===== src/rtl/mem_access_ctrl.sv =====
// Purpose : sequence LC-3 MAR/MDR accesses onto an asynchronous SRAM with fixed wait states.
// Latency : read done RD_WAIT+1 cycles after the accepting edge, write done WR_WAIT+2 cycles after it.
// Backpr. : ready=1 only in IDLE; a request made while busy is discarded and flagged on req_dropped.
//
// Ports
//   Clk, Reset_n       clock (rising edge), asynchronous active-low reset
//   req_rd, req_wr     one-cycle request pulses from the control FSM (read has priority)
//   mar_in, mdr_in     address / write data, sampled when the request is accepted
//   sram_rdata         SRAM read data
//   sram_addr/_wdata   latched address and write data towards the SRAM
//   sram_wdata_oe      drive enable for the shared SRAM data bus
//   CE_n, OE_n, WE_n   active-low SRAM strobes
//   mem_rdata          registered read word for the MDR input mux
//   mdr_sel, ld_mdr_mem MDR mux select (0 = memory) and load strobe for read data
//   ready, done        idle indication and one-cycle completion pulse
//   req_dropped        one-cycle pulse, a request arrived while busy
module mem_access_ctrl #(
  parameter int RD_WAIT = 2,
  parameter int WR_WAIT = 2
) (
  input  logic        Clk,
  input  logic        Reset_n,
  input  logic        req_rd,
  input  logic        req_wr,
  input  logic [15:0] mar_in,
  input  logic [15:0] mdr_in,
  input  logic [15:0] sram_rdata,
  output logic [15:0] sram_addr,
  output logic [15:0] sram_wdata,
  output logic        sram_wdata_oe,
  output logic        CE_n,
  output logic        OE_n,
  output logic        WE_n,
  output logic [15:0] mem_rdata,
  output logic        mdr_sel,
  output logic        ld_mdr_mem,
  output logic        ready,
  output logic        done,
  output logic        req_dropped
);

  localparam int MAX_WAIT = (RD_WAIT > WR_WAIT) ? RD_WAIT : WR_WAIT;
  localparam int CW       = (MAX_WAIT < 1) ? 1 : $clog2(MAX_WAIT + 1);

  // Counter values on the final cycle of each timed phase.
  localparam logic [CW-1:0] RD_LAST = CW'(RD_WAIT - 1);
  localparam logic [CW-1:0] WR_LAST = CW'(WR_WAIT - 1);
  localparam logic [CW-1:0] CNT_ONE = CW'(1);

  typedef enum logic [2:0] {
    ST_IDLE     = 3'd0,
    ST_RD_ACT   = 3'd1,
    ST_RD_CAP   = 3'd2,
    ST_WR_SETUP = 3'd3,
    ST_WR_PULSE = 3'd4,
    ST_WR_HOLD  = 3'd5
  } state_t;

  state_t        state;
  logic [CW-1:0] wait_cnt;

  // Every output is assigned together with the state it belongs to, so
  // the strobes are pure flops: nothing from req_* reaches the SRAM pins
  // without passing through a register first.
  always_ff @(posedge Clk or negedge Reset_n) begin
    if (!Reset_n) begin
      state         <= ST_IDLE;
      wait_cnt      <= '0;
      sram_addr     <= '0;
      sram_wdata    <= '0;
      sram_wdata_oe <= 1'b0;
      CE_n          <= 1'b1;
      OE_n          <= 1'b1;
      WE_n          <= 1'b1;
      mem_rdata     <= '0;
      mdr_sel       <= 1'b1;
      ld_mdr_mem    <= 1'b0;
      ready         <= 1'b1;
      done          <= 1'b0;
      req_dropped   <= 1'b0;
    end else begin
      // Single-cycle pulses default low; the RD_CAP / WR_HOLD entries raise them.
      done        <= 1'b0;
      ld_mdr_mem  <= 1'b0;
      mdr_sel     <= 1'b1;
      // Any request while not idle is lost; the access in flight carries on.
      req_dropped <= (state != ST_IDLE) && (req_rd || req_wr);

      case (state)
        ST_IDLE: begin
          wait_cnt <= '0;
          if (req_rd) begin
            // Read wins over a simultaneous write; the write is discarded
            // without a req_dropped pulse since the port was ready.
            state         <= ST_RD_ACT;
            sram_addr     <= mar_in;
            sram_wdata_oe <= 1'b0;
            CE_n          <= 1'b0;
            OE_n          <= 1'b0;
            WE_n          <= 1'b1;
            ready         <= 1'b0;
          end else if (req_wr) begin
            state         <= ST_WR_SETUP;
            sram_addr     <= mar_in;
            sram_wdata    <= mdr_in;
            sram_wdata_oe <= 1'b1;
            CE_n          <= 1'b0;
            OE_n          <= 1'b1;
            WE_n          <= 1'b1;
            ready         <= 1'b0;
          end else begin
            sram_wdata_oe <= 1'b0;
            CE_n          <= 1'b1;
            OE_n          <= 1'b1;
            WE_n          <= 1'b1;
            ready         <= 1'b1;
          end
        end

        ST_RD_ACT: begin
          if (wait_cnt == RD_LAST) begin
            // Sample the SRAM at the end of the last wait cycle; CE_n/OE_n
            // stay low through RD_CAP so the word remains valid there too.
            state      <= ST_RD_CAP;
            wait_cnt   <= '0;
            mem_rdata  <= sram_rdata;
            ld_mdr_mem <= 1'b1;
            mdr_sel    <= 1'b0;
            done       <= 1'b1;
          end else begin
            wait_cnt <= wait_cnt + CNT_ONE;
          end
        end

        ST_RD_CAP: begin
          state    <= ST_IDLE;
          wait_cnt <= '0;
          CE_n     <= 1'b1;
          OE_n     <= 1'b1;
          ready    <= 1'b1;
        end

        ST_WR_SETUP: begin
          // Address and data have had one cycle to settle before WE_n falls.
          state    <= ST_WR_PULSE;
          wait_cnt <= '0;
          WE_n     <= 1'b0;
        end

        ST_WR_PULSE: begin
          if (wait_cnt == WR_LAST) begin
            // WE_n rises one cycle before data/CE release for hold time.
            state    <= ST_WR_HOLD;
            wait_cnt <= '0;
            WE_n     <= 1'b1;
            done     <= 1'b1;
          end else begin
            wait_cnt <= wait_cnt + CNT_ONE;
          end
        end

        ST_WR_HOLD: begin
          state         <= ST_IDLE;
          wait_cnt      <= '0;
          CE_n          <= 1'b1;
          sram_wdata_oe <= 1'b0;
          ready         <= 1'b1;
        end

        default: begin
          state         <= ST_IDLE;
          wait_cnt      <= '0;
          sram_wdata_oe <= 1'b0;
          CE_n          <= 1'b1;
          OE_n          <= 1'b1;
          WE_n          <= 1'b1;
          ready         <= 1'b1;
        end
      endcase
    end
  end

endmodule


===== config.mk =====
export PLATFORM = asap7
export DESIGN_NAME = mem_access_ctrl
export DESIGN_NICKNAME = d
export VERILOG_FILES = /design/src/rtl/mem_access_ctrl.sv
export SDC_FILE = /design/constraint.sdc
export NUM_CORES = 1
export LEC_CHECK = 0
export BUFFER_PORTS_ARGS = -buffer_cell BUFx4_ASAP7_75t_R
export CAP_MARGIN = 20
export CORE_MARGIN = 1
export CORE_UTILIZATION = 50
export CORNER = WC
export CTS_CLUSTER_DIAMETER = 30
export DETAILED_ROUTE_END_ITERATION = 10
export GPL_ROUTABILITY_DRIVEN = 0
export PLACE_DENSITY = 0.8
export SYNTH_ARGS = -nofsm -noshare
export SYNTH_HDL_FRONTEND = slang
export SYNTH_SLANG_ARGS = --single-unit
export TNS_END_PERCENT = 1

===== constraint.sdc =====
# times in ps, capacitances in fF
create_clock -name Clk -period 434 [get_ports Clk]
set_clock_uncertainty 20 [all_clocks]
set_input_delay 65.1 -clock Clk [delete_from_list [all_inputs] [get_ports Clk]]
set_output_delay 65.1 -clock Clk [all_outputs]
set_load 2 [all_outputs]

== Word-level counts from Yosys, hierarchy flattened ==
Index checks and enable logic that the tools add are counted.
W data, S select, Z words.

* Word-level logic and storage cells: 64
* Register bits: 61
* ROM bits: 0
* Memories kept: 0
* Output and inout port bits: 57
* Latch bits: 0
* Bits in writable memories: 0

* Shift operators: 0
* Bitwise operators: 2
* Multiply operators: 0
* Multiplexer cells: 24
* $lt $le $gt $ge: 0
* Add/sub/neg operators: 1
* Div/mod/pow operators: 0
* Reduce and logical (&&, ||, !) cells: 15
* Equality and inequality tests: 9

{| class="wikitable"
|+ Operators with widths
! operator !! count
|-
| $mux W16 || 2
|-
| $mux W3 || 4
|-
| $pmux W3 S4 || 1
|-
| $mux W1 || 11
|-
| $reduce_or A4 Y1 || 2
|-
| $eq A3 B2 Y1 const B || 2
|-
| $eq A3 B3 Y1 const B || 2
|-
| $pmux W1 S2 || 3
|-
| $reduce_and A2 Y1 || 3
|-
| $reduce_and A3 Y1 || 2
|-
| $reduce_or A3 Y1 || 2
|-
| $mux W2 || 2
|-
| $ne A2 B2 Y1 const B || 2
|-
| $eq A3 B1 Y1 const B || 1
|-
| $logic_not A3 Y1 || 1
|-
| $ne A3 B3 Y1 const B || 1
|-
| $pmux W1 S3 || 1
|-
| $reduce_bool A3 Y1 || 1
|-
| $add A2 B1 Y2 const B || 1
|-
| $eq A2 B1 Y1 const B || 1
|-
| $not A1 Y1 || 2
|-
| $reduce_bool A2 Y1 || 1
|-
| $reduce_or A2 Y1 || 1
|-
| $logic_and A1 B1 Y1 || 1
|-
| $logic_or A1 B1 Y1 || 1
|}

== Logic depth before layout (Yosys ltp) ==
Gate-level depths: netlist of run 1.

* Depth in word-level cells: 4
* Mapped depth: 7

== Least setup slack after synthesis of run 1 ==
OpenSTA, ideal clock, no wires.

* Kind: flip-flop to flip-flop
* Start point: register state[2]
* End point: register mem_rdata[10]
* Path buffers: 3
* Slack: 54.0 ps
* Arrival: 326.2 ps
* Setup time: 33.9 ps
* Cell stages (with the launch flop): 8
* Required time: 380.1 ps
* Period minus slack after synthesis: 380.0 ps
* Cell sequence: DFFASRHQNx1 BUFx6f INVx3 OR5x1 BUFx6f INVx4 BUFx4f AO21x2

* Word-level cells in the longest chain between the ends: 2

{| class="wikitable"
|+ RTL lines
! element !! RTL line !! text
|-
| start: declaration || 59 || <nowiki>state_t state;</nowiki>
|-
| start signal: assignment || 67 || <nowiki>state <= ST_IDLE;</nowiki>
|-
| start signal: assignment || 95 || <nowiki>state <= ST_RD_ACT;</nowiki>
|-
| start signal: assignment || 103 || <nowiki>state <= ST_WR_SETUP;</nowiki>
|-
| $eq A3 B1 Y1 || 89 || <nowiki>case (state)</nowiki>
|-
| $reduce_and A2 Y1 (no line) || -- ||
|-
| end signal: assignment || 126 || <nowiki>mem_rdata <= sram_rdata;</nowiki>
|-
| end: declaration || 34 || <nowiki>output logic [15:0] mem_rdata,</nowiki>
|}

Every way passes these cells.
A chain may end at the register's enable or synchronous reset.

== Final worst setup path of run 1 ==
* Start point: register state[2]
* End point: register mem_rdata[15]

Same word-level chain as after synthesis.

==> flow_results.xml, run 1 <==
<?xml version="1.0" encoding="UTF-8"?>
<metrics>
  <group name="synth">
    <metric name="synth.ff_latch_count" unit="">61</metric>
    <metric name="synthesized_instance_count" unit="">269</metric>
    <metric name="yosys.area.top_type_share" unit="">0.583</metric>
    <metric name="postSynthAreaPerCell" unit="sq um">0.148</metric>
    <metric name="syn_area" unit="sq um">39.7</metric>
    <metric name="synth.top_cells.by_count" unit="">DFFASRHQNx1 (61), INVx1 (61), AO21x1 (40)</metric>
    <metric name="yosysTopAreaCell" unit="">DFFASRHQNx1</metric>
    <metric name="synth.yosys.seq_area_share" unit="">0.583</metric>
    <metric name="synth_top_cells_by_area" unit="">DFFASRHQNx1 (58%), AO21x1 (8.8%), NOR2x1 (7.5%)</metric>
    <metric name="dominantRegCellSynth" unit="">DFFASRHQNx1</metric>
    <metric name="postSynth.asyncResetShare" unit="">1.00</metric>
    <metric name="yosysUniqueCellTypes" unit="">27</metric>
    <metric name="ys_warn_count" unit="">1</metric>
  </group>
  <group name="clock_network">
    <metric name="numCtsBuffers" unit="">9</metric>
    <metric name="clock_latency" unit="ps">88</metric>
    <metric name="clock_path_buffers" unit="">2</metric>
    <metric name="clk_pin_slew_worst_paths" unit="ps">46</metric>
    <metric name="ctsHtreeMaxLevel" unit="">3</metric>
    <metric name="cts_setup_buffers" unit="">0</metric>
    <metric name="cts_root_buffer" unit="">BUFx2</metric>
    <metric name="cts.sinks" unit="">61</metric>
    <metric name="cts_tree" unit="">done</metric>
  </group>
  <group name="global_routing">
    <metric name="grt_first_pass_wirelength" unit="um">1340</metric>
    <metric name="globalRoute.totalOverflow" unit="">0</metric>
    <metric name="first_global_vias" unit="">2961</metric>
    <metric name="grt.total_usage" unit="">0.0881</metric>
    <metric name="largest_net_degree_at_the_start_of_global_routing" unit="">46</metric>
  </group>
  <group name="worst_hold_path">
    <metric name="end_of_the_worst_hold_path" unit="">sram_wdata[13]</metric>
    <metric name="min_delay_path_depth" unit="">3</metric>
    <metric name="type_of_the_most_critical_hold_path" unit="">in2reg</metric>
    <metric name="start_point_of_the_worst_hold_path" unit="">mdr_in[13]</metric>
  </group>
  <group name="timing">
    <metric name="final_min_period_over_clock_period" unit="">0.961</metric>
    <metric name="finalSetupViolCount" unit="">0</metric>
    <metric name="final_number_of_max_transition_violations" unit="">0</metric>
    <metric name="worstMarginPinSlew" unit="ps">162</metric>
    <metric name="unrepaired_setup_endpoints_after_global_routing" unit="">no</metric>
    <metric name="worst_hold_slack" unit="ps">13.7</metric>
    <metric name="finalSetupTns" unit="ps">0</metric>
    <metric name="timing.max_slew.rel_slack" unit="">0.492</metric>
    <metric name="finalWorstPathRequiredPeriod" unit="ps">417</metric>
    <metric name="hold_viol_final" unit="">0</metric>
    <metric name="timing.fmax" unit="MHz">2400</metric>
  </group>
  <group name="detailed_routing">
    <metric name="drt-initial-drc-count" unit="">81</metric>
    <metric name="drt_first_pass_iters" unit="">4</metric>
    <metric name="wl_cell" unit="um">1.44</metric>
    <metric name="drt-m2-wl" unit="um">275</metric>
    <metric name="drcViolationCount" unit="">0</metric>
    <metric name="wl_m3" unit="um">375</metric>
    <metric name="detailroute.wirelength.m4" unit="um">87</metric>
    <metric name="routed-via-count" unit="">3026</metric>
    <metric name="post_drt_via_cell_ratio" unit="">5.40</metric>
    <metric name="final_antenna_net_count" unit="">0</metric>
    <metric name="routed_wire_length" unit="um">807</metric>
  </group>
  <group name="worst_setup_path">
    <metric name="worstPathCellList" unit="">INVx3 &gt; OR5x1 &gt; BUFx3 &gt; AND2x2 &gt; AO21x2</metric>
    <metric name="timing.reg2reg.worst_path_depth" unit="">5</metric>
    <metric name="critical_path.reg2reg.startpoint" unit="">state[2]</metric>
    <metric name="critical_path_arrival" unit="ps">481</metric>
    <metric name="path_max_fanout" unit="">15</metric>
    <metric name="critical-path-max-stage-delay" unit="ps">125</metric>
    <metric name="critical_path_required" unit="ps">498</metric>
    <metric name="timing.critical_path.max_delay_family" unit="">simple AND/OR/NAND/NOR gates</metric>
    <metric name="critical-path-slowest-cell" unit="">DFFASRHQNx1</metric>
    <metric name="crit_path_start_kind" unit="">flop</metric>
    <metric name="setup.worst_path.class" unit="">reg2reg</metric>
    <metric name="regToRegEndpoint" unit="">mem_rdata[15]</metric>
    <metric name="end_kind" unit="">flop</metric>
    <metric name="crit_path_buffers_inverters" unit="">2</metric>
    <metric name="register_to_register_setup_slack" unit="ps">17</metric>
  </group>
  <group name="power_and_ir_drop">
    <metric name="ir_worst_vdd" unit="mV">3.41</metric>
    <metric name="power_per_cell_area" unit="mW/mm^2">11800</metric>
    <metric name="total_leakage_power" unit="uW">0.607</metric>
  </group>
  <group name="place">
    <metric name="io_buffer_count" unit="">108</metric>
    <metric name="dpl-instance-area" unit="sq um">54.3</metric>
    <metric name="dp_hpwl" unit="um">590</metric>
  </group>
  <group name="die">
    <metric name="floorplan.initialDensity" unit="">0.519</metric>
    <metric name="die_width" unit="um">10.9</metric>
    <metric name="ioPinCount" unit="">109</metric>
    <metric name="placementRows" unit="">32</metric>
    <metric name="fp.dieArea" unit="sq um">119</metric>
    <metric name="coreArea" unit="sq um">76.5</metric>
    <metric name="die_h" unit="um">10.9</metric>
  </group>
  <group name="finish">
    <metric name="postLayoutCellArea" unit="sq um">59.7</metric>
    <metric name="antenna_cells" unit="">0</metric>
    <metric name="final_nets" unit="">545</metric>
    <metric name="drive_gt1_frac" unit="">0.458</metric>
    <metric name="area.growth.synth_to_final" unit="%">50.3</metric>
  </group>
  <group name="run">
    <metric name="drv_cap" unit="">0</metric>
  </group>
  <group name="status">
    <metric name="run_status" unit="">finished, final reports clean</metric>
  </group>
</metrics>
[cell usage in the layout (no fill, tap or decap), types with 2 or more instances in the layout]
master	netlist	layout
AND2x2	23	23
AND3x1	4	4
AO21x1	40	40
AO21x2	9	9
BUFx2	5	65
BUFx3	5	3
BUFx4	0	108
BUFx8	0	4
DFFASRHQNx1	61	61
INVx1	61	61
NAND2x1	2	2
NOR2x1	34	34
OA211x2	2	2
OA21x2	5	5
OR5x1	2	2
TIEHIx1	1	61
[worst max path at each step]
| stage | startpoint | endpoint | slack [ps] | cells after the start |
|---|---|---|---|---|
| floorplan | state[2] | mem_rdata[10] | 54 | 7 |
| global placement | state[2] | mem_rdata[8] | 31 | 5 |
| detailed placement | state[2] | mem_rdata[14] | 25 | 5 |
| CTS | state[2] | mem_rdata[15] | 17 | 5 |
| global route | state[2] | mem_rdata[15] | 6 | 5 |
| finish | state[2] | mem_rdata[15] | 17 | 5 |
[flip-flops by register name, summed over array words and instances (netlist names), 2 cells and up]
| name | flops |
|---|---|
| state | 3 |
| mem_rdata | 16 |
| sram_wdata | 16 |
| sram_addr | 16 |
| wait_cnt | 2 |
[where the power goes]
group | switching, uW | internal, uW | total, uW
combinational | 155 | 210 | 366
clock | 41.3 | 47.8 | 89.1
sequential | 35.8 | 216 | 252
[timing repair]
item,4_1_cts,5_1_grt
hold buffers,48,4
hold endpoints to repair,86,15
resized for setup,0,0
setup endpoints to repair,0,0
[final cells by class]
class | count | area, sq um
Sequential cell | 61 | 23.1
Fill cell | 380 | 16.9
Timing Repair Buffer | 168 | 15.5
Multi-Input combinational cell | 129 | 12.1
Inverter | 63 | 2.83
Tie cell | 61 | 2.67
Tap cell | 64 | 1.87
Clock buffer | 14 | 1.56
[per-stage QoR]
step / power (uW) / std cells / utilization / setup WS, ps
floorplan: 492 / 329 / - / 54.0
global placement: 611 / 494 / 0.710 / 30.9
detailed placement: 615 / 494 / 0.710 / 24.6
CTS: 710 / 556 / 0.776 / 16.8
global route: 735 / 560 / 0.780 / 5.84
finish: 706 / 560 / 0.780 / 17.1
[worst min-delay path, cell delays in order]
cell and delay (ps):
BUFx2 23, BUFx4 37, AO21x1 31
[layer usage]
layer / vias to the layer above / GRT usage / part of all wire
M7: - / 0 / 0
M6: 0 / 0 / 0
M3: 213 / 0.162 / 0.46
M1: 1197 / - / -
M5: 0 / 0.0549 / 0.084
M4: 69 / 0.0435 / 0.11
M2: 1547 / 0.178 / 0.34
[cells by family after synthesis]
kind of cell / synth area share
other: 0.00110
and+or+nand+nor: 0.150
DFF: 0.583
AOI/OAI and AO/OA: 0.147
xor gates and xnor gates: 0.00808
buffers and inverters: 0.111
Power figures use the tool's default switching activity.
==> run 2, diff against run 1 <==
--- a/config.mk
+++ b/config.mk
@@ -11,9 +11,11 @@
 export CORE_UTILIZATION = 50
 export CORNER = WC
 export CTS_CLUSTER_DIAMETER = 30
+export CTS_CLUSTER_SIZE = 30
 export DETAILED_ROUTE_END_ITERATION = 10
 export GPL_ROUTABILITY_DRIVEN = 0
 export PLACE_DENSITY = 0.8
+export REMOVE_ABC_BUFFERS = 1
 export SYNTH_ARGS = -nofsm -noshare
 export SYNTH_HDL_FRONTEND = slang
 export SYNTH_SLANG_ARGS = --single-unit
==> run 2 against run 1 <==
Effect of this change: die area is the same; sequential share of layout area is 0.13 points higher; core utilization fell by 0.27 points; highest routed layer unchanged; register-to-register slack better by 15 ps; critical path type unchanged; critical endpoint is now mem_rdata[9].
==> flow_results.xml, run 2 (same netlist as run 1, synthesis figures left out) <==
<?xml version="1.0" encoding="UTF-8"?>
<metrics>
  <group name="status">
    <metric name="run_status" unit="">finished, final reports clean</metric>
  </group>
  <group name="power_and_ir_drop">
    <metric name="power.total" unit="uW">703</metric>
    <metric name="ir_worst_vdd" unit="mV">3.60</metric>
    <metric name="total_leakage_power" unit="uW">0.604</metric>
    <metric name="power_per_cell_area" unit="mW/mm^2">11800</metric>
  </group>
  <group name="detailed_routing">
    <metric name="post_drt_via_cell_ratio" unit="">5.51</metric>
    <metric name="final_antenna_net_count" unit="">0</metric>
    <metric name="drt-initial-drc-count" unit="">115</metric>
    <metric name="drt_first_pass_iters" unit="">4</metric>
    <metric name="wl_cell" unit="um">1.50</metric>
    <metric name="drcViolationCount" unit="">0</metric>
    <metric name="routed-via-count" unit="">3080</metric>
    <metric name="routed_wire_length" unit="um">837</metric>
  </group>
  <group name="global_routing">
    <metric name="largest_net_degree_at_the_start_of_global_routing" unit="">51</metric>
    <metric name="grt.total_usage" unit="">0.0916</metric>
    <metric name="globalRoute.totalOverflow" unit="">0</metric>
    <metric name="first_global_vias" unit="">3029</metric>
    <metric name="grt_most_used_layer" unit="">M2</metric>
    <metric name="grtUsagem2" unit="">0.191</metric>
    <metric name="grt_use_m4" unit="">0.0395</metric>
    <metric name="groute.layer.m3.usage" unit="">0.175</metric>
    <metric name="grt_first_pass_wirelength" unit="um">1410</metric>
  </group>
  <group name="clock_network">
    <metric name="cts_tree" unit="">done</metric>
    <metric name="clk_pin_slew_worst_paths" unit="ps">42</metric>
    <metric name="clock_latency" unit="ps">89</metric>
    <metric name="clock_path_buffers" unit="">2</metric>
    <metric name="cts_setup_buffers" unit="">0</metric>
    <metric name="cts.sinks" unit="">61</metric>
    <metric name="cts_root_buffer" unit="">BUFx2</metric>
    <metric name="numCtsBuffers" unit="">9</metric>
    <metric name="ctsHtreeMaxLevel" unit="">3</metric>
  </group>
  <group name="finish">
    <metric name="drive_gt1_frac" unit="">0.457</metric>
    <metric name="seq_area" unit="sq um">23.1</metric>
    <metric name="antenna_cells" unit="">0</metric>
    <metric name="layout.cells.most_common_list" unit="">BUFx4 (108), BUFx2 (67), DFFASRHQNx1 (61), TIEHIx1 (61), INVx1 (61)</metric>
    <metric name="multi_input_area" unit="sq um">12.1</metric>
    <metric name="biggest_regs" unit="">mem_rdata (16), sram_addr (16), sram_wdata (16)</metric>
    <metric name="area.growth.synth_to_final" unit="%">49.8</metric>
    <metric name="layout.cells.most_common" unit="">BUFx4</metric>
    <metric name="instances_no_fill" unit="">559</metric>
    <metric name="final_nets" unit="">543</metric>
    <metric name="nFillCells" unit="">359</metric>
  </group>
  <group name="timing">
    <metric name="finalSetupViolCount" unit="">0</metric>
    <metric name="timing.fmax" unit="MHz">2490</metric>
    <metric name="final_min_period_over_clock_period" unit="">0.925</metric>
    <metric name="finalWorstPathRequiredPeriod" unit="ps">401</metric>
    <metric name="final_number_of_max_transition_violations" unit="">0</metric>
    <metric name="worstMarginPinSlew" unit="ps">196</metric>
    <metric name="hold_viol_final" unit="">0</metric>
    <metric name="unrepaired_setup_endpoints_after_global_routing" unit="">no</metric>
    <metric name="timing.max_slew.rel_slack" unit="">0.387</metric>
  </group>
  <group name="worst_setup_path">
    <metric name="critical-path-slowest-cell" unit="">DFFASRHQNx1</metric>
    <metric name="end_kind" unit="">flop</metric>
    <metric name="worstPathCellList" unit="">INVx3 &gt; OR5x1 &gt; BUFx2 &gt; AND2x2 &gt; AO21x2</metric>
    <metric name="path_max_fanout" unit="">17</metric>
    <metric name="timing.reg2reg.worst_path_depth" unit="">5</metric>
    <metric name="regToRegEndpoint" unit="">mem_rdata[9]</metric>
    <metric name="register_to_register_setup_slack" unit="ps">33</metric>
    <metric name="critical_path_required" unit="ps">498</metric>
    <metric name="setup.worst_path.class" unit="">reg2reg</metric>
    <metric name="critical-path-max-stage-delay" unit="ps">111</metric>
    <metric name="critical_path_arrival" unit="ps">466</metric>
    <metric name="crit_path_start_kind" unit="">flop</metric>
    <metric name="critical_path.reg2reg.startpoint" unit="">state[2]</metric>
  </group>
  <group name="die">
    <metric name="floorplan.initialDensity" unit="">0.519</metric>
    <metric name="ioPinCount" unit="">109</metric>
    <metric name="die_width" unit="um">10.9</metric>
    <metric name="placementRows" unit="">32</metric>
    <metric name="die_h" unit="um">10.9</metric>
    <metric name="coreArea" unit="sq um">76.5</metric>
    <metric name="fp.dieArea" unit="sq um">119</metric>
  </group>
  <group name="run">
    <metric name="drv_cap" unit="">0</metric>
  </group>
  <group name="worst_hold_path">
    <metric name="type_of_the_most_critical_hold_path" unit="">in2reg</metric>
    <metric name="start_point_of_the_worst_hold_path" unit="">req_rd</metric>
    <metric name="min_delay_path_depth" unit="">3</metric>
    <metric name="end_of_the_worst_hold_path" unit="">req_dropped</metric>
  </group>
  <group name="place">
    <metric name="post-place-cells" unit="">494</metric>
    <metric name="dp_hpwl" unit="um">600</metric>
    <metric name="io_buffer_count" unit="">108</metric>
  </group>
</metrics>
-- run 2: cell types whose count changed in the layout (fill, tap and decap cells not counted) --
| cell | previous run | this run |
|---|---|---|
| BUFx8 | 4 | 1 |
| BUFx3 | 3 | 1 |
| BUFx6f | 1 | 2 |
| BUFx10 | 1 | 2 |
| BUFx2 | 65 | 67 |
-- run 2: routing by layer --
metal  routed length [um]  vias up
M1                      -     1194
M2                    277     1600
M3                    409      216
M4                     88       70
M5                     61        0
M6                      0        0
M7                      0        -
-- run 2: through the flow --
step	hold WS (ps)	TNS (ps)	setup WS, ps	instance area [sq um]	util
floorplan	2.26	-51.5	-4.96	40.7	-
global placement	63.3	0	45.7	54.4	0.710
detailed placement	64.4	0	39.3	54.4	0.710
CTS	0.921	0	34.0	59.2	0.774
global route	0.825	0	25.7	59.5	0.777
finish	6.22	0	32.6	59.5	0.777
-- run 2: timing repair --
item	4_1_cts	5_1_grt
resized for setup	0	0
hold buffers	47	3
hold endpoints to repair	91	4
-- run 2: worst max path at each step --
stage	end	slack [ps]	cells after the start	start
global route	mem_rdata[8]	26	5	state[2]
global placement	mem_rdata[12]	46	5	state[2]
detailed placement	mem_rdata[13]	39	5	state[2]
floorplan	mem_rdata[10]	-5	4	state[2]
CTS	mem_rdata[8]	34	5	state[2]
finish	mem_rdata[9]	33	5	state[2]
-- run 2: cell type report --
type / instances / area share
Sequential cell: 61 / 0.389
Tie cell: 61 / 0.0449
Multi-Input combinational cell: 129 / 0.204
Tap cell: 64 / 0.0314
Timing Repair Buffer: 166 / 0.259
Clock buffer: 15 / 0.0245
Inverter: 63 / 0.0476
-- run 2: critical path, delay by kind of cell (launching register included) --
family          cells  cell delay (ps)
simple gates        2              136
buf+inv             2               89
compound gates      1               37
flops               1              111
-- run 2: where the power goes --
part | internal, uW | switching [uW] | total (uW)
clock | 42.5 | 41.9 | 84.4
combinational | 210 | 158 | 369
sequential | 216 | 33.8 | 250
==> run 3, diff against run 2 <==
--- a/config.mk
+++ b/config.mk
@@ -5,6 +5,7 @@
 export SDC_FILE = /design/constraint.sdc
 export NUM_CORES = 1
 export LEC_CHECK = 0
+export ABC_AREA = 1
 export BUFFER_PORTS_ARGS = -buffer_cell BUFx4_ASAP7_75t_R
 export CAP_MARGIN = 20
 export CORE_MARGIN = 1
@@ -14,8 +15,10 @@
 export CTS_CLUSTER_SIZE = 30
 export DETAILED_ROUTE_END_ITERATION = 10
 export GPL_ROUTABILITY_DRIVEN = 0
-export PLACE_DENSITY = 0.8
+export MAX_ROUTING_LAYER = M5
+export PLACE_DENSITY = 0.79
 export REMOVE_ABC_BUFFERS = 1
+export SLEW_MARGIN = 20
 export SYNTH_ARGS = -nofsm -noshare
 export SYNTH_HDL_FRONTEND = slang
 export SYNTH_SLANG_ARGS = --single-unit
==> run 3 against run 2 <==
Effect of this change: worst setup slack better by 10 ps; via count increased by 6.8%; synthesized cell count up 15%; highest routed layer unchanged.
==> flow_results.xml, run 3 <==
<?xml version="1.0" encoding="UTF-8"?>
<metrics>
  <group name="timing">
    <metric name="finalWorstPathRequiredPeriod" unit="ps">391</metric>
    <metric name="worstMarginPinSlew" unit="ps">180</metric>
    <metric name="timing.max_slew.rel_slack" unit="">0.438</metric>
    <metric name="timing.fmax" unit="MHz">2560</metric>
    <metric name="final_number_of_max_transition_violations" unit="">0</metric>
    <metric name="final_min_period_over_clock_period" unit="">0.902</metric>
    <metric name="finalSetupViolCount" unit="">0</metric>
    <metric name="worst_hold_slack" unit="ps">8.97</metric>
    <metric name="hold_viol_final" unit="">0</metric>
    <metric name="unrepaired_setup_endpoints_after_global_routing" unit="">no</metric>
  </group>
  <group name="die">
    <metric name="placementRows" unit="">34</metric>
    <metric name="floorplan.initialDensity" unit="">0.518</metric>
    <metric name="coreArea" unit="sq um">86.8</metric>
    <metric name="die_h" unit="um">11.5</metric>
    <metric name="fp.dieArea" unit="sq um">132</metric>
    <metric name="die_width" unit="um">11.5</metric>
    <metric name="ioPinCount" unit="">109</metric>
  </group>
  <group name="finish">
    <metric name="final_nets" unit="">598</metric>
    <metric name="biggest_regs" unit="">mem_rdata (16), sram_addr (16), sram_wdata (16)</metric>
    <metric name="area.growth.synth_to_final" unit="%">46.2</metric>
    <metric name="layout.cells.most_common" unit="">BUFx4</metric>
    <metric name="drive_gt1_frac" unit="">0.374</metric>
    <metric name="layout.cells.most_common_list" unit="">BUFx4 (108), INVx1 (97), BUFx2 (81), OAI21x1 (67)</metric>
    <metric name="antenna_cells" unit="">0</metric>
    <metric name="finalCoreUtilization" unit="">0.757</metric>
  </group>
  <group name="run">
    <metric name="drv_cap" unit="">0</metric>
  </group>
  <group name="synth">
    <metric name="postSynth.asyncResetShare" unit="">1.00</metric>
    <metric name="synthesized_instance_count" unit="">309</metric>
    <metric name="yosys.area.top_type_share" unit="">0.515</metric>
    <metric name="yosysTopAreaCell" unit="">DFFASRHQNx1</metric>
    <metric name="postSynthAreaPerCell" unit="sq um">0.145</metric>
    <metric name="yosysUniqueCellTypes" unit="">26</metric>
    <metric name="synth.top_cells.by_count" unit="">INVx1 (97), OAI21x1 (67), DFFASRHQNx1 (61)</metric>
    <metric name="syn_area" unit="sq um">44.9</metric>
    <metric name="synth.ff_latch_count" unit="">61</metric>
    <metric name="synth.yosys.seq_area_share" unit="">0.515</metric>
    <metric name="synth_top_cells_by_area" unit="">DFFASRHQNx1 (51%), OAI21x1 (17%), INVx1 (9.4%)</metric>
    <metric name="dominantRegCellSynth" unit="">DFFASRHQNx1</metric>
    <metric name="ys_warn_count" unit="">1</metric>
    <metric name="yosys.cell_count.top_type" unit="">INVx1</metric>
  </group>
  <group name="clock_network">
    <metric name="ctsHtreeMaxLevel" unit="">3</metric>
    <metric name="cts_resized" unit="">0</metric>
    <metric name="numCtsBuffers" unit="">9</metric>
    <metric name="cts.sinks" unit="">61</metric>
    <metric name="cts_root_buffer" unit="">BUFx2</metric>
    <metric name="clk_pin_slew_worst_paths" unit="ps">47</metric>
    <metric name="cts_tree" unit="">done</metric>
    <metric name="clock_path_buffers" unit="">2</metric>
    <metric name="clock_latency" unit="ps">92</metric>
    <metric name="hold_buffer_count_at_cts" unit="">51</metric>
    <metric name="cts_setup_buffers" unit="">0</metric>
  </group>
  <group name="global_routing">
    <metric name="grt.total_usage" unit="">0.112</metric>
    <metric name="first_global_vias" unit="">3329</metric>
    <metric name="largest_net_degree_at_the_start_of_global_routing" unit="">47</metric>
    <metric name="grt_first_pass_wirelength" unit="um">1490</metric>
    <metric name="globalRoute.totalOverflow" unit="">0</metric>
  </group>
  <group name="worst_setup_path">
    <metric name="setup.worst_path.class" unit="">reg2reg</metric>
    <metric name="critical_path.reg2reg.startpoint" unit="">state[0]</metric>
    <metric name="crit_path_start_kind" unit="">flop</metric>
    <metric name="path_max_fanout" unit="">33</metric>
    <metric name="critical_path_arrival" unit="ps">429</metric>
    <metric name="critical_path_required" unit="ps">471</metric>
    <metric name="crit_path_start" unit="">state[0]</metric>
    <metric name="end_kind" unit="">flop</metric>
  </group>
  <group name="worst_hold_path">
    <metric name="start_point_of_the_worst_hold_path" unit="">mar_in[14]</metric>
    <metric name="type_of_the_most_critical_hold_path" unit="">in2reg</metric>
  </group>
  <group name="status">
    <metric name="run_status" unit="">finished, final reports clean</metric>
  </group>
  <group name="power_and_ir_drop">
    <metric name="power_frac_comb" unit="">0.550</metric>
    <metric name="pwr-share-clk" unit="">0.116</metric>
    <metric name="power_switching" unit="uW">305</metric>
    <metric name="ir_worst_vdd" unit="mV">4.40</metric>
    <metric name="power_per_cell_area" unit="mW/mm^2">11400</metric>
    <metric name="power.share.switching" unit="">0.406</metric>
    <metric name="internal_power" unit="uW">446</metric>
    <metric name="total_leakage_power" unit="uW">0.630</metric>
    <metric name="power_frac_seq" unit="">0.334</metric>
  </group>
  <group name="detailed_routing">
    <metric name="drt-initial-drc-count" unit="">76</metric>
    <metric name="routed_wire_length" unit="um">891</metric>
    <metric name="drt_first_pass_iters" unit="">4</metric>
    <metric name="wl_cell" unit="um">1.44</metric>
    <metric name="drcViolationCount" unit="">0</metric>
    <metric name="routed-via-count" unit="">3290</metric>
    <metric name="final_antenna_net_count" unit="">0</metric>
    <metric name="post_drt_via_cell_ratio" unit="">5.32</metric>
  </group>
  <group name="place">
    <metric name="io_buffer_count" unit="">108</metric>
    <metric name="dp_hpwl" unit="um">636</metric>
  </group>
</metrics>
==> run 3: kinds of logic (layout without fill, tap and decap cells) <==
| family | Yosys count | after routing | share of synthesized area |
|---|---|---|---|
| DFF | 61 | 61 | 0.515 |
| AOI/OAI and AO/OA | 78 | 78 | 0.203 |
| other | 1 | 61 | 0.000974 |
| buffers and inverters | 114 | 296 | 0.139 |
| and+or+nand+nor | 55 | 55 | 0.143 |
==> run 3: power groups by stage <==
stage | sequential [uW] | clock, uW | combinational [uW]
2_1_floorplan | 255 | 0 | 257
3_3_place_gp | 254 | 0 | 402
3_5_place_dp | 255 | 0 | 408
4_1_cts | 251 | 88.5 | 415
5_1_grt | 254 | 93.1 | 436
6_report | 251 | 87.3 | 413
==> run 3: layer usage <==
| metal | vias to the layer above | wire length, um | GRT usage |
|---|---|---|---|
| M1 | 1328 | - | - |
| M5 | 0 | 55 | 0.0370 |
| M3 | 184 | 440 | 0.169 |
| M6 | 0 | 0 | - |
| M7 | - | 0 | - |
| M2 | 1710 | 324 | 0.182 |
| M4 | 68 | 70 | 0.0352 |
==> run 3: path summary, 6_finish.rpt <==
kind | slack (ps) | depth (start not counted) | endpoint
max | 43 | 5 | sram_addr[4]
min | 9 | 4 | sram_addr[14]
max reg2reg | 43 | 5 | sram_addr[4]
min reg2reg | 62 | 1 | sram_wdata[6]
max in group asynchronous | 220 | 4 | sram_addr[13]
min in group asynchronous | 16 | 3 | sram_addr[5]
==> run 3: through the flow <==
step	total power [uW]	cells	setup slack [ps]	cell area (sq um)	setup TNS (ps)
final	751	619	42.7	65.7	0
after global routing	783	619	30.3	65.7	0
after CTS	754	607	48.1	64.8	0
after detailed placement	663	540	53.6	59.5	0
after global placement	656	540	58.8	59.5	0
after floorplan	512	354	-109	45.7	-1857
==> run 3: worst max-delay path: stages, from the launching register on <==
cell         delay (ps)
DFFASRHQNx1         135
NAND2x2              53
OR3x1                39
BUFx6f               54
NAND2x1              29
OAI21x1              16
==> run 3: final cells by class <==
class / count / area [sq um]
sequential: 61 / 23.1
clock inverter: 2 / 0.160
fill: 430 / 21.1
tie: 61 / 2.67
timing repair buffer: 181 / 16.4
inverter: 99 / 4.40
clock buffer: 14 / 1.39
multi-input combinational: 133 / 15.5
tap: 68 / 1.98
